`config.mk`:
```
export PLATFORM = ihp-sg13g2
export DESIGN_NAME = echo_ranger_mc
export DESIGN_NICKNAME = d
export VERILOG_FILES = /design/src/rtl/echo_ranger_pkg.sv /design/src/rtl/echo_tick_gen.sv /design/src/rtl/echo_ranger_mc.sv
export SDC_FILE = /design/constraint.sdc
export NUM_CORES = 1
export LEC_CHECK = 0
export BUFFER_PORTS_ARGS = -buffer_cell sg13g2_buf_2
export CORE_UTILIZATION = 34
export DETAILED_ROUTE_END_ITERATION = 10
export SLEW_MARGIN = 20
export SYNTH_ARGS = -nofsm -noshare
export SYNTH_HDL_FRONTEND = slang
export SYNTH_HIERARCHICAL = 1
export SYNTH_SLANG_ARGS = --single-unit
```
`constraint.sdc`:
```
create_clock -name i_clk -period 1.9 [get_ports i_clk]
set_input_delay 0.19 -clock i_clk [delete_from_list [all_inputs] [get_ports i_clk]]
set_output_delay 0.19 -clock i_clk [all_outputs]
set_load 0.05 [all_outputs]
```
`src/rtl/echo_ranger_pkg.sv`:
```
// Shared definitions for the multi-channel echo ranger: FSM states,
// a width helper and the saturation constant.
package echo_ranger_pkg;

  typedef enum logic [2:0] {
    ST_IDLE,
    ST_SELECT,
    ST_TRIG,
    ST_WAIT_RISE,
    ST_MEASURE,
    ST_REPORT,
    ST_GAP
  } state_t;

  // Counter and data values use the low bits of this pattern.
  localparam logic [31:0] SAT_ALL = '1;

  // $clog2 with a floor of one bit, so one- and two-entry indices still have a wire.
  function automatic int min1_clog2(input int n);
    return (n <= 2) ? 1 : $clog2(n);
  endfunction

endpackage

```
`src/rtl/echo_tick_gen.sv`:
```
// Measurement tick divider: one-cycle tick every TICK_DIV clocks,
// restarted from zero whenever the controller changes state.
module echo_tick_gen
  import echo_ranger_pkg::*;
#(
  parameter int TICK_DIV = 20
) (
  input  logic i_clk,
  input  logic i_rst_n,
  input  logic i_restart,
  output logic o_tick
);

  localparam int DW = min1_clog2(TICK_DIV);
  localparam logic [DW-1:0] LAST = DW'(TICK_DIV - 1);

  logic [DW-1:0] r_div;

  assign o_tick = (r_div == LAST);

  always_ff @(posedge i_clk or negedge i_rst_n) begin
    if (!i_rst_n) begin
      r_div <= '0;
    end else if (i_restart || o_tick) begin
      r_div <= '0;
    end else begin
      r_div <= r_div + 1'b1;
    end
  end

endmodule

```
`src/rtl/echo_ranger_mc.sv`:
```
// Round-robin ultrasonic ranging engine: triggers each enabled sensor in turn,
// times its echo in ticks and hands each result out on a valid/ready stream.
module echo_ranger_mc
  import echo_ranger_pkg::*;
#(
  parameter int NUM_CH        = 4,
  parameter int CNT_W         = 16,
  parameter int TICK_DIV      = 20,
  parameter int TRIG_TICKS    = 10,
  parameter int TIMEOUT_TICKS = 30000,
  parameter int GAP_TICKS     = 60000
) (
  input  logic                            i_clk,
  input  logic                            i_rst_n,
  input  logic                            i_enable,
  input  logic [NUM_CH-1:0]               i_ch_mask,
  input  logic [NUM_CH-1:0]               i_echo,
  output logic [NUM_CH-1:0]               o_trig,
  output logic [CNT_W-1:0]                o_dist_data,
  output logic [min1_clog2(NUM_CH)-1:0]   o_dist_ch,
  output logic                            o_dist_to,
  output logic                            o_dist_valid,
  input  logic                            i_dist_ready,
  output logic                            o_busy
);

  localparam int CH_W = min1_clog2(NUM_CH);
  localparam logic [CNT_W-1:0] SAT          = CNT_W'(SAT_ALL);
  localparam logic [CNT_W-1:0] TRIG_LAST    = CNT_W'(TRIG_TICKS - 1);
  localparam logic [CNT_W-1:0] TIMEOUT_LAST = CNT_W'(TIMEOUT_TICKS - 1);
  localparam logic [CNT_W-1:0] GAP_LAST     = CNT_W'(GAP_TICKS - 1);

  state_t              r_state;
  state_t              w_state_next;
  logic [CNT_W-1:0]    r_cnt;
  logic [CNT_W-1:0]    r_data;
  logic                r_to;
  logic [CH_W-1:0]     r_ch;
  logic [CH_W-1:0]     r_ptr;
  logic [CH_W-1:0]     w_sel_ch;
  logic [CH_W-1:0]     w_idx;
  logic                w_found;
  logic                w_tick;
  logic                w_restart;
  logic [NUM_CH-1:0]   r_echo_meta;
  logic [NUM_CH-1:0]   r_echo_sync;
  logic [NUM_CH-1:0]   r_echo_prev;
  logic [NUM_CH-1:0]   w_rise_vec;
  logic [NUM_CH-1:0]   w_fall_vec;
  logic                w_rise;
  logic                w_fall;

  // Any state change restarts both the divider and the tick counter.
  assign w_restart = (w_state_next != r_state);

  echo_tick_gen #(
    .TICK_DIV (TICK_DIV)
  ) u_tick (
    .i_clk     (i_clk),
    .i_rst_n   (i_rst_n),
    .i_restart (w_restart),
    .o_tick    (w_tick)
  );

  always_ff @(posedge i_clk or negedge i_rst_n) begin
    if (!i_rst_n) begin
      r_echo_meta <= '0;
      r_echo_sync <= '0;
      r_echo_prev <= '0;
    end else begin
      r_echo_meta <= i_echo;
      r_echo_sync <= r_echo_meta;
      r_echo_prev <= r_echo_sync;
    end
  end

  assign w_rise_vec = r_echo_sync & ~r_echo_prev;
  assign w_fall_vec = ~r_echo_sync & r_echo_prev;
  assign w_rise     = w_rise_vec[r_ch];
  assign w_fall     = w_fall_vec[r_ch];

  // First enabled channel at or after the pointer, wrapping around.
  always_comb begin
    w_found  = 1'b0;
    w_sel_ch = r_ptr;
    w_idx    = '0;
    for (int k = 0; k < NUM_CH; k++) begin
      w_idx = CH_W'((int'(r_ptr) + k) % NUM_CH);
      if (!w_found && i_ch_mask[w_idx]) begin
        w_found  = 1'b1;
        w_sel_ch = w_idx;
      end
    end
  end

  always_comb begin
    w_state_next = r_state;
    case (r_state)
      ST_IDLE: begin
        if (i_enable && (i_ch_mask != '0)) w_state_next = ST_SELECT;
      end
      ST_SELECT: begin
        w_state_next = w_found ? ST_TRIG : ST_IDLE;
      end
      ST_TRIG: begin
        if (w_tick && (r_cnt == TRIG_LAST)) w_state_next = ST_WAIT_RISE;
      end
      ST_WAIT_RISE: begin
        if (w_rise)                                   w_state_next = ST_MEASURE;
        else if (w_tick && (r_cnt == TIMEOUT_LAST))   w_state_next = ST_REPORT;
      end
      ST_MEASURE: begin
        if (w_fall || (w_tick && (r_cnt == TIMEOUT_LAST))) w_state_next = ST_REPORT;
      end
      ST_REPORT: begin
        if (i_dist_ready) w_state_next = ST_GAP;
      end
      ST_GAP: begin
        if (w_tick && (r_cnt == GAP_LAST)) w_state_next = i_enable ? ST_SELECT : ST_IDLE;
      end
      default: w_state_next = ST_IDLE;
    endcase
  end

  always_ff @(posedge i_clk or negedge i_rst_n) begin
    if (!i_rst_n) begin
      r_state <= ST_IDLE;
      r_cnt   <= '0;
      r_ch    <= '0;
      r_ptr   <= '0;
      r_data  <= '0;
      r_to    <= 1'b0;
    end else begin
      r_state <= w_state_next;

      if (w_restart) begin
        r_cnt <= '0;
      end else if (w_tick && (r_cnt != SAT)) begin
        r_cnt <= r_cnt + 1'b1;
      end

      if ((r_state == ST_SELECT) && w_found) begin
        r_ch <= w_sel_ch;
      end

      if ((r_state == ST_GAP) && w_restart) begin
        r_ptr <= (r_ch == CH_W'(NUM_CH - 1)) ? '0 : r_ch + 1'b1;
      end

      // Result is frozen on REPORT entry and held until the next one.
      if ((w_state_next == ST_REPORT) && (r_state != ST_REPORT)) begin
        if ((r_state == ST_MEASURE) && w_fall) begin
          r_data <= r_cnt;
          r_to   <= 1'b0;
        end else begin
          r_data <= SAT;
          r_to   <= 1'b1;
        end
      end
    end
  end

  for (genvar gi = 0; gi < NUM_CH; gi++) begin : g_trig
    assign o_trig[gi] = (r_state == ST_TRIG) && (r_ch == CH_W'(gi));
  end

  assign o_dist_valid = (r_state == ST_REPORT);
  assign o_dist_data  = r_data;
  assign o_dist_ch    = r_ch;
  assign o_dist_to    = r_to;
  assign o_busy       = (r_state != ST_IDLE);

endmodule

```
# Word level (Yosys, flattened, before mapping)
# Index checks and enable logic that the tools add are counted.
[totals] elab_cells=103 in_bits=12 reg_bits=57 out_inout_bits=25
[op_classes] n_reduce_logical=26 n_addsub=6 n_eq_ne=17 magnitude_cmp=5 mux=35 bitwise=4
[op_table] cell="2-to-1 mux 16 bit" n=3
[op_table] cell="2-to-1 mux 3 bit" n=7
[op_table] cell="case mux 3 bit (7 select lines)" n=1
[op_table] cell="adder 16 x 1 -> 16 bit, second input constant" n=1
[op_table] cell="== test 16 x 15 -> 1 bit, second input constant" n=1
[op_table] cell="== test 16 bit, second input constant" n=1
[op_table] cell="== test 16 x 4 -> 1 bit, second input constant" n=1
[op_table] cell="logical AND 1 bit" n=16
[op_table] cell="inequality test 16 bit, second input constant" n=1
[op_table] cell="< comparator 2 x 3 -> 1 bit, second input constant" n=5
[op_table] cell="binary-select mux 1 bit (select 2 bit)" n=6
[op_table] cell="== test 3 bit, second input constant" n=4
[op_table] cell="2-to-1 mux 1 bit" n=12
[op_table] cell="2-to-1 mux 2 bit" n=5
[op_table] cell="bitwise AND 4 bit" n=2
[op_table] cell="NOT 4 bit" n=2
[op_table] cell="== test 3 x 2 -> 1 bit, second input constant" n=2
[op_table] cell="adder 5 x 1 -> 5 bit, second input constant" n=1
[op_table] cell="== test 5 bit, second input constant" n=1
[op_table] cell="2-to-1 mux 5 bit" n=1
[op_table] cell="adder 2 x 1 -> 2 bit, second input constant" n=2
[op_table] cell="adder 2 bit, second input constant" n=2
[op_table] cell="== test 2 bit, second input constant" n=2
[op_table] cell="nonzero test 4 bit" n=1
[op_table] cell="other kinds (10)" n=13

# Logic depth before layout (Yosys ltp)
# Gate-level depths: netlist of the first run.
[logic_depth] ltp_word=17 depth_mapped=14 depth_no_buf=12

# Hierarchy
# The synthesis of the first run kept the hierarchy.
[by_module_without_submodules] mod="echo_ranger_mc" seq_area_each_um2=2547.4 cells_each=312 area_each_um2=5253.8 n_inst=1
[by_module_without_submodules] mod="echo_tick_gen" seq_area_each_um2=244.9 cells_each=26 area_each_um2=450.0 n_inst=1

# Worst setup path after synthesis of the first run
# No wires, ideal clock.
[synth_timing] path_type="flip-flop to flip-flop" start="reg u_tick.r_div[0]" end="reg u_tick.r_div[4]" n_path_buf=2 setup_time_ns=0.127 t_required_ns=1.773 setup_slack_ns=0.284 period_less_slack_ns=1.616 t_arrival_ns=1.490 stages_incl_launch_ff=14 path_cell_list="dfrbpq_1 -> and2_1 -> nand2_1 -> nor2_1 -> buf_2 -> nand3_1 -> nor4_2 -> and4_1 -> or3_2 -> o21ai_1 -> buf_4 -> a21o_1 -> nand2b_1 -> o21ai_1"
[synth_between] elab_chain_cells=8 elab_cells_between_ends=15 classes_between="1 x add/sub; 2 x eq/ne; 7 x mux; 5 x reduce/logical"
[synth_lines] item="start: declaration" line_no="echo_tick_gen.sv:17" source="logic [DW-1:0] r_div;"
[synth_lines] item="start signal: assignment" line_no="echo_tick_gen.sv:27" source="r_div <= r_div + 1'b1;"
[synth_lines] item="== test 5 bit *" line_no="echo_tick_gen.sv:19" source="assign o_tick = (r_div == LAST);"
[synth_lines] item="net w_tick" line_no="echo_ranger_mc.sv:43" source="logic w_tick;"
[synth_lines] item="logical AND 1 bit" line_no="echo_ranger_mc.sv:110, echo_ranger_mc.sv:113"
[synth_lines] item="2-to-1 mux 3 bit / logical OR 1 bit (equally long branches)" line_no="echo_ranger_mc.sv:110, echo_ranger_mc.sv:113"
[synth_lines] item="2-to-1 mux 3 bit, on equally long branches" line_no="echo_ranger_mc.sv:109, echo_ranger_mc.sv:113"
[synth_lines] item="case mux 3 bit (7 select lines) *" line_no="echo_ranger_mc.sv:98" source="case (r_state)"
[synth_lines] item="inequality test 3 bit *" line_no="echo_ranger_mc.sv:54" source="assign w_restart = (w_state_next != r_state);"
[synth_lines] item="net w_restart" line_no="echo_ranger_mc.sv:44" source="logic w_restart;"
[synth_lines] item="logical OR 1 bit *" line_no="echo_tick_gen.sv:24" source="end else if (i_restart || o_tick) begin"
[synth_lines] item="2-to-1 mux 5 bit *" line_no="echo_tick_gen.sv:24"
# Mark *: on every way through the listed nets, which the timed path passes. The rest lies on a longest branch.
# A chain may end at the register's enable or synchronous reset.

# Final worst setup path of the first run
# Same ends and word-level chain as after synthesis.

==> results.md, run 1 <==
- Startpoint Class: register
- Clock latency on the worst-skew pair: 0.33 ns
- Worst r2r dst: u_tick/r_div[4]
- Hold Violations, Final: 0
- Worst-case reg-to-reg path depth: 11
- Io pins: 37
- Fin nets: 428
- Ys flop type: dfrbpq_1
- Starting Density: 0.354
- Chip height: 165 um
- TritonCTS clock tree: done
- Crit-path cells: and2_1, nand2_1, nor2_2, nand3_1, nor4_2, and4_1, or3_2, o21ai_1, a21o_2, nand2b_1, o21ai_1
- Max Cap Violations: 0
- Max-fanout violation count: 1
- CP Max Fanout: 6
- Outcome: finished, violations left
- Most common cell after layout, fill and taps aside: dfrbpq_1
- CP peak stage delay: approximately 0.23 ns
- Starting DRC count in detailed routing: 145
- Clk sink count: 57
- Initial antenna violation count: 0
- Row count: 33
- Antenna Cells: 0
- CP required: 2.09 ns
- Leakage: 632 nW
- Final worst setup slack: 0.170 ns
- Seq cells post-synth: 57
- Share of layout cells above drive strength 1: 0.192
- Capturing element type of the critical path: register
- VDD IR-drop max: 3.49 mV
- Sequential area share after synthesis: 0.490
- RSZ-0062 raised after global routing: no
- Post-Route Skew: 0.00599 ns
- Yosys warns: 4
- DRC errors left: 0
- Core Region: 0.0161 mm2
- First-pass GRT wire length: 16100 um
- Syn avg cell area: 16.9 um2
- Critical path type: reg -> reg
- Slowest CP cell: dfrbpq_1
- Failing checks: max-fanout violations
- WHS: about 0.067 ns
- Total global-route track usage: 0.0519
- Total negative setup slack: 0 ns
- Crit path buffers/inverters: 0
- Max Freq: slightly below 600 MHz
- Clock root buffer: buf_4
- CTS clk-pin slew, worst paths: around 0.03 ns
- Final setup violation count: 0
- Cell variety after synth: 39
- Port Buffer Count: 36
- Vias per inst: slightly above 6
- Final worst-path cycle share: 0.910
- Die ar.: 0.0271 mm2
- Vias in the first global route: 2638
- Synth Cell Area: 0.00570 mm2
- Drt wl/cell: between 20 and 25 um
- TAP cells: 0
- Chip Width: about 160 um
- Post-DP HPWL: between 7000 and 8000 um
- PD cells: around 400 mW/mm2
- Fin crit period: 1.73 ns
- Syn Nets: 350
- H-tree depth: 4
- CP top delay family: simple AND/OR/NAND/NOR gates
- Stages on the worst setup path: 11
- Worst Setup SP: u_tick/r_div[0]
- Total CTS buffers: 17
- Reg2Reg Setup Slack: 0.17 ns
- Total Wirelength: between 9000 and 10000 um
- Tightest Hold Check Type: in -> async
- Slew headroom: 0.878
- Layout Area Growth over Synthesis: 14.5%
- Place WS: 0.148 ns
- Largest net degree at the start of global routing: 17
- Worst-Margin Slew: between 0.3 and 0.4 ns
- Worst Setup EP: u_tick/r_div[4]
- Slew Limit Fails: 0
- WP data arrival: 1.92 ns
- Detail Route Antenna Nets: 0
- Via count: 2621
- DR pass1 iterations: 4
- Global placer's final weighted congestion: 0.450
- Worst r2r src: u_tick/r_div[0]
- Crit-path most repeated cell: o21ai_1
- Most frequent cells in the layout: dfrbpq_1 (57), inv_1 (47), buf_2 (36), buf_1 (34), o21ai_1 (31)
- Final Core Density: 0.405
- CTS Buffer Depth: 2
- Cells after synthesis: about 340
- GRT overflow: 0
## how the worst min path moves through the flow
stage / cells after the start / startpoint / endpoint / slack, ns
finish: 1 / i_rst_n / o_dist_data[0] / 0.07
floorplan: 0 / r_echo_meta[0] / r_echo_sync[0] / 0.18
global placement: 0 / r_echo_meta[1] / r_echo_sync[1] / 0.18
detailed placement: 0 / r_echo_meta[3] / r_echo_sync[3] / 0.18
CTS: 1 / i_rst_n / o_dist_data[0] / 0.06
global route: 1 / i_rst_n / o_dist_data[0] / 0.04
## state kept, by name, indices dropped and copies added, names as in the netlist
register	flops
o_dist_ch	2
o_dist_data	16
o_dist_to	1
r_cnt	16
r_echo_meta	4
r_echo_prev	4
r_echo_sync	4
r_ptr	2
r_state	3
u_tick/r_div	5
## cell type report
type                    instances  area (um2)
multi-input cells             225        2440
clock buffers                  17         392
inverters                      40         218
fillers                       992        9580
clock inverters                 7        38.1
flip-flops and latches         57        2790
repair buffers                 75         653
## where the power goes
part | total, mW | switching (mW) | internal (mW)
clock | 1.01 | 0.363 | 0.644
combinational | 0.0501 | 0.0264 | 0.0237
sequential | 1.56 | 0.00272 | 1.56
## metrics by stage
| stage | cells | instance area, um2 | power [mW] |
|---|---|---|---|
| CTS | 420 | 6510 | 2.65 |
| detailed placement | 392 | 6010 | 1.62 |
| global placement | 392 | 6010 | 1.62 |
| floorplan | 338 | 5700 | 1.59 |
| global route | 421 | 6530 | 2.71 |
| finish | 421 | 6530 | 2.62 |
## synth_stat cells (4+ instances only)
library cell / number / area, um2
nand3_1: 12 / 109
buf_2: 4 / 36.3
nand4_1: 6 / 65.3
nor2_1: 16 / 116
a22oi_1: 19 / 206
and2_1: 5 / 45.4
buf_4: 5 / 72.6
inv_1: 40 / 218
o21ai_1: 31 / 281
xnor2_1: 14 / 203
nor4_1: 6 / 65.3
nand2b_1: 6 / 54.4
or4_1: 6 / 87.1
a21oi_1: 22 / 200
and3_1: 4 / 50.8
dfrbpq_1: 57 / 2790
nand2_1: 18 / 131
a21oi_2: 13 / 189
buf_8: 4 / 94.3
nor2b_1: 16 / 145
## cell families after synthesis
| kind of cell | synth area share |
|---|---|
| AOI/OAI and AO/OA | 0.163 |
| and+or+nand+nor | 0.202 |
| DFF | 0.490 |
| xor gates and xnor gates | 0.0382 |
| muxes | 0.0229 |
| buffers and inverters | 0.0843 |
## routing by layer
layer / GRT usage / up-vias / routed length [um] / share of wire
Metal1: - / 1381 / - / -
Metal2: 0.136 / 1186 / 5490 / 0.55
Metal3: 0.0776 / 52 / 4160 / 0.42
Metal4: 0.000507 / 2 / 281 / 0.028
Metal5: 0 / - / 7 / 0.00070
## repair_timing
action	4_1_cts	5_1_grt
setup buffers	0	1
endpoints found under the setup margin	0	9
hold endpoints to repair	4	0
resized for setup	0	2
hold buffers	4	0
Note: power is estimated with default switching activity, not from simulation.
==> inputs of run 2 (changes only) <==
- BUFFER_PORTS_ARGS: -buffer_cell sg13g2_buf_2 -> -buffer_cell sg13g2_buf_4
==> run 2 against run 1 <==
- the flow still finishes with violations (max-fanout violations)
- wire length grew 2.7%
- critical path type unchanged
- maximum frequency grew 1.2%
- combinational power grew 7.0%
==> results.md, run 2 (synthesized netlist as in run 1, its figures left out) <==
- Global placer's final weighted congestion: 0.472
- Worst-case reg-to-reg path depth: 11
- Total Wirelength: about 10000 um
- Worst min-delay path endpoint: o_dist_ch[0]
- VDD IR-drop max: approximately 7.8 mV
- Final setup violation count: 0
- WHS: 0.120 ns
- Antenna Cells: 0
- Worst r2r dst: u_tick/r_div[4]
- Fin crit period: between 1.5 and 2 ns
- Final worst-path cycle share: 0.900
- Most common cell after layout, fill and taps aside: dfrbpq_1
- Chip Width: 165 um
- Pwr Total: roughly 2.6 mW
- Starting Density: 0.354
- Crit-path cells: and2_1, nand2_1, nor2_1, inv_1, nor4_2, a21o_1, a21oi_2, nor2_1, a21o_1, nand2b_1, o21ai_1
- Comb pwr share: 0.020
- Clk sink count: 57
- WP data arrival: about 1.9 ns
- Detail Route Antenna Nets: 0
- Clock share of power: 0.383
- Post-Route Skew: 0.00349 ns
- Worst-Margin Slew: 0.317 ns
- Core Region: 0.0161 mm2
- Design Area, Final: 0.00668 mm2
- Leakage: 627 nW
- # resized after CTS: 0
- CTS clk-pin slew, worst paths: 0.03 ns
- Fin nets: 423
- Multi-input gate area: 0.00243 mm2
- Failing checks: max-fanout violations
- P_sw: 387 uW
- Min-delay src: i_ch_mask[0]
- Share of layout cells above drive strength 1: 0.188
- Reg2Reg Setup Slack: 0.19 ns
- Most frequent cells in the layout: dfrbpq_1 (57), inv_1 (47), buf_4 (37), o21ai_1 (31), buf_1 (30)
- TritonCTS clock tree: done
- Hold Violations, Final: 0
- Critical path type: reg -> reg
- Tightest Hold Check Type: in -> reg
- Initial antenna violation count: 0
- Post-DP HPWL: 7910 um
- Slew headroom: 0.873
- Reg power frac: 0.597
- Via count: ~2700
- Capturing element type of the critical path: register
- Starting DRC count in detailed routing: 121
- Slowest CP cell: dfrbpq_1
- Layout Area Growth over Synthesis: 17.0%
- Clock root buffer: buf_4
- Max Cap Violations: 0
- Cells after DPL: 388
- H-tree depth: 4
- Row count: 33
- TAP cells: 0
- CP Max Fanout: 6
- Total negative setup slack: 0 ns
- Filler cell count: 993
- Clock latency on the worst-skew pair: 0.33 ns
- DR pass1 iterations: 4
- CTS Buffer Depth: 2
- Max Freq: 585 MHz
- Outcome: finished, violations left
- First-pass GRT wire length: 17100 um
- Total CTS buffers: 17
- Post-CTS Setup Inserts: 0
- Largest net degree at the start of global routing: 17
- Io pins: 37
- Total global-route track usage: 0.0556
- Reg area: 0.00279 mm2
- Int Power: 2.23 mW
- Drt wl/cell: 24.6 um
- Port Buffer Count: 36
- Crit path buffers/inverters: 1
- DRC errors left: 0
- Die ar.: 0.0271 mm2
- GRT overflow: 0
- Startpoint Class: register
- Post-Layout Cell Count: 416
- Chip height: 165 um
- Sw frac: 0.148
- Dpl cell area: a little over 0.006 mm2
- Vias per inst: 6.38
- Vias in the first global route: 2735
- CP top delay family: simple AND/OR/NAND/NOR gates
- PD cells: 392 mW/mm2
- Max-fanout violation count: 1
- RSZ-0062 raised after global routing: no
- CP required: 2.11 ns
- Hold path cells: 4
- Worst r2r src: u_tick/r_div[0]
- Slew Limit Fails: 0
- CP peak stage delay: 0.23 ns
run 2: changes by cell type in the layout (fill, tap and decap cells not counted), sizes merged:
cell / before / now
buf: 88 / 83
run 2: what timing repair did:
item / in CTS / in global routing
hold buffers: 4 / 0
endpoints found under the hold margin: 4 / 0
endpoints found under the setup margin: 0 / 0
run 2: metrics by stage:
step                utilization  setup slack, ns
CTS                       0.415            0.200
global placement          0.384            0.252
global route              0.415        0.0000142
floorplan                     -            0.284
finish                    0.415            0.191
detailed placement        0.384            0.205
run 2: routing by layer:
metal	routed length (um)	vias up	global-route usage
Metal3	4430	58	0.0852
Metal5	0	-	0
Metal4	254	0	0.000845
Metal2	5530	1224	0.142
Metal1	-	1372	-
run 2: layout make-up:
cell class | instances | area share
Clock buffer | 17 | 0.0587
Clock inverter | 7 | 0.00571
Inverter | 40 | 0.0326
Multi-Input combinational cell | 225 | 0.364
Sequential cell | 57 | 0.418
Timing Repair Buffer | 70 | 0.121
run 2: worst max-delay path by stage:
stage,from,to,slack [ns],cells after the start
2_1_floorplan,u_tick/r_div[0],u_tick/r_div[4],0.28,13
3_3_place_gp,u_tick/r_div[0],r_cnt[1],0.25,11
3_5_place_dp,u_tick/r_div[0],u_tick/r_div[4],0.20,11
4_1_cts,u_tick/r_div[0],u_tick/r_div[4],0.20,11
5_1_grt,u_tick/r_div[0],o_dist_data[5],0.00001,10
6_report,u_tick/r_div[0],u_tick/r_div[4],0.19,11
run 2: power by group through the flow:
stage | Combinational, mW | Sequential, mW | Clock, mW
CTS | 0.0545 | 1.56 | 1.02
global placement | 0.0481 | 1.58 | 0
detailed placement | 0.0489 | 1.58 | 0
floorplan | 0.0135 | 1.58 | 0
global route | 0.0595 | 1.56 | 1.08
finish | 0.0536 | 1.56 | 1.00
run 2: tightest hold or removal path, stage by stage:
cell and delay (ns):
buf_4 0.07, o21ai_1 0.05, nand4_1 0.05, o21ai_1 0.05
==> inputs of run 3 (changes only) <==
- SLEW_MARGIN: 20 -> default
- SYNTH_HIERARCHICAL: 1 -> default
==> run 3 against run 2 <==
- the flow still finishes with violations (max-fanout violations)
- non-clock buffer count shrank 3
- final area decreased by 4.9%
- sequential power is 31% higher
- core utilization grew 0.95 points
- synthesized cell count decreased by 8.0%
- wire length decreased by 1.6%
- worst setup slack worse by 0.014 ns
- critical path type unchanged
==> results.md, run 3 <==
- Metal2 Wirelength: around 5200 um
- Reg2Reg Setup Slack: roughly 0.18 ns
- DR pass1 iterations: 4
- Crit-path cells: nand4_1, or4_2, nor4_2, nand4_1, a21o_1, buf_1, a22oi_1
- Core Region: 0.0150 mm2
- Tightest Hold Check Type: in -> async
- Global placer's final weighted congestion: 0.507
- CP required: approximately 2.1 ns
- Top sig layer: Metal5
- Reg area: 0.00279 mm2
- Max Cap Violations: 0
- Slew headroom: 0.840
- Io pins: 37
- Seq cells post-synth: 57
- Slowest CP cell: or4_2
- Multi-input gate area: 0.00208 mm2
- Starting DRC count in detailed routing: 134
- Cell variety after synth: 33
- Post-Route Skew: 0.00466 ns
- Total CTS buffers: 17
- CP peak stage delay: 0.31 ns
- Initial antenna violation count: 0
- Most numerous cell in the Yosys netlist: dfrbpq_1
- Metal3 routed WL: 4510 um
- Outcome: finished, violations left
- Die ar.: 0.0254 mm2
- Capturing element type of the critical path: register
- Total global-route track usage: 0.0555
- Final setup violation count: 0
- Sequential area share after synthesis: 0.532
- Most common cell after layout, fill and taps aside: dfrbpq_1
- H-tree depth: 4
- Hold Violations, Final: 0
- Synth Cell Area: 0.00525 mm2
- Post-DP HPWL: 7710 um
- Final worst-path cycle share: 0.907
- Synth area leaders: dfrbpq_1 (53%), inv_1 (4.5%), a22oi_1 (4.3%)
- GRT overflow: 0
- Clock root buffer: buf_4
- Synth top area share: 0.532
- Max-fanout violation count: 1
- Syn avg cell area: 16.9 um2
- Worst-case reg-to-reg path depth: 7
- Worst-Margin Slew: 0.401 ns
- Critical path type: reg -> reg
- Dpl cell area: 0.00585 mm2
- Stages on the worst setup path: 7
- Most frequent cells in the layout: dfrbpq_1 (57), inv_1 (50), buf_4 (37), buf_1 (23), nor3_1 (22)
- Worst r2r src: r_cnt[0]
- Cells after synthesis: 311
- Syn Nets: between 300 and 400
- First-pass GRT wire length: 16200 um
- Crit-path most repeated cell: nand4_1
- Detail Route Antenna Nets: 0
- Worst r2r dst: o_dist_data[2]
- Leakage: just under 600 nW
- Share of layout cells above drive strength 1: 0.156
- Failing checks: max-fanout violations
- Filler cell count: 907
- Slew Limit Fails: 0
- Total negative setup slack: 0 ns
- TAP cells: 0
- Fin nets: 397
- Fin crit period: 1.72 ns
- Vias in the first global route: 2545
- Max Freq: just under 600 MHz
- Largest net degree at the start of global routing: 17
- CTS Buffer Depth: 2
- DRC errors left: 0
- CP top delay family: simple AND/OR/NAND/NOR gates
- Row count: 32
- PD cells: 670 mW/mm2
- Layout Area Growth over Synthesis: 21.0%
- Vias per inst: 6.46
- Clock latency on the worst-skew pair: 0.33 ns
- Clk sink count: 57
- CTS clk-pin slew, worst paths: approximately 0.030 ns
- Chip height: 159 um
- Yosys warns: 1
- Port Buffer Count: 36
- Cell taking the most area after synthesis: dfrbpq_1
- Via count: around 2500
- WP data arrival: ~1.9 ns
- CP Max Fanout: 7
- Total Wirelength: 10100 um
- Starting Density: 0.350
- Design Area, Final: 0.00635 mm2
- DR WL Metal4: roughly 300 um
- Chip Width: between 150 and 200 um
- TritonCTS clock tree: done
- WHS: 0.0559 ns
- Drt wl/cell: 25.8 um
- Antenna Cells: 0
- VDD IR-drop max: roughly 9.4 mV
- Ys flop type: dfrbpq_1
- RSZ-0062 raised after global routing: no
- Top post-synthesis cells by count: dfrbpq_1 (57), inv_1 (43), nor3_1 (22)
- Crit path buffers/inverters: 1
- Startpoint Class: register
[run 3: cells by family (layout without fill, tap and decap cells)]
kind of cell / after synthesis / count (layout) / synth area share
AND/OR/NAND/NOR: 135 / 135 / 0.252
flip-flops: 57 / 57 / 0.532
buffers and inverters: 55 / 134 / 0.0726
AO/OA/AOI/OAI: 52 / 52 / 0.0994
XOR/XNOR: 8 / 8 / 0.0221
multiplexers: 4 / 4 / 0.0214
[run 3: metal layers]
layer,global-route usage,up-vias
Metal5,0,-
Metal1,-,1300
Metal2,0.139,1169
Metal4,0.00231,2
Metal3,0.0869,48
[run 3: power breakdown]
group,internal [mW],switching [mW]
combinational,0.458,0.746
sequential,1.93,0.119
clock,0.644,0.353
total,3.04,1.22
[run 3: cell type report]
type	instances	share of cell area
clock buffer	17	0.0617
multi-input combinational	199	0.327
inverter	43	0.0368
sequential	57	0.440
clock inverter	7	0.00600
timing repair buffer	67	0.129
[run 3: how the worst max path moves through the flow]
stage	start	end	slack [ns]
2_1_floorplan	r_cnt[0]	o_dist_data[10]	0.45
3_3_place_gp	r_cnt[0]	o_dist_data[13]	0.25
3_5_place_dp	r_cnt[0]	o_dist_data[4]	0.15
4_1_cts	r_cnt[2]	o_dist_data[4]	0.13
5_1_grt	r_cnt[2]	o_dist_data[14]	0.03
6_report	r_cnt[0]	o_dist_data[2]	0.18
[run 3: timing repair]
action	in CTS	in global routing
setup buffers	0	1
endpoints found under the setup margin	0	10
hold buffers	4	0
gates resized for setup	0	0
endpoints found under the hold margin	4	0
[run 3: through the flow]
step / total power [mW] / setup slack (ns) / instances / utilization
2_1_floorplan: 2.85 / 0.445 / 311 / -
3_3_place_gp: 3.26 / 0.250 / 361 / 0.391
6_report: 4.25 / 0.177 / 390 / 0.424
3_5_place_dp: 3.28 / 0.148 / 361 / 0.391
4_1_cts: 4.29 / 0.132 / 389 / 0.424
5_1_grt: 4.46 / 0.0331 / 390 / 0.424
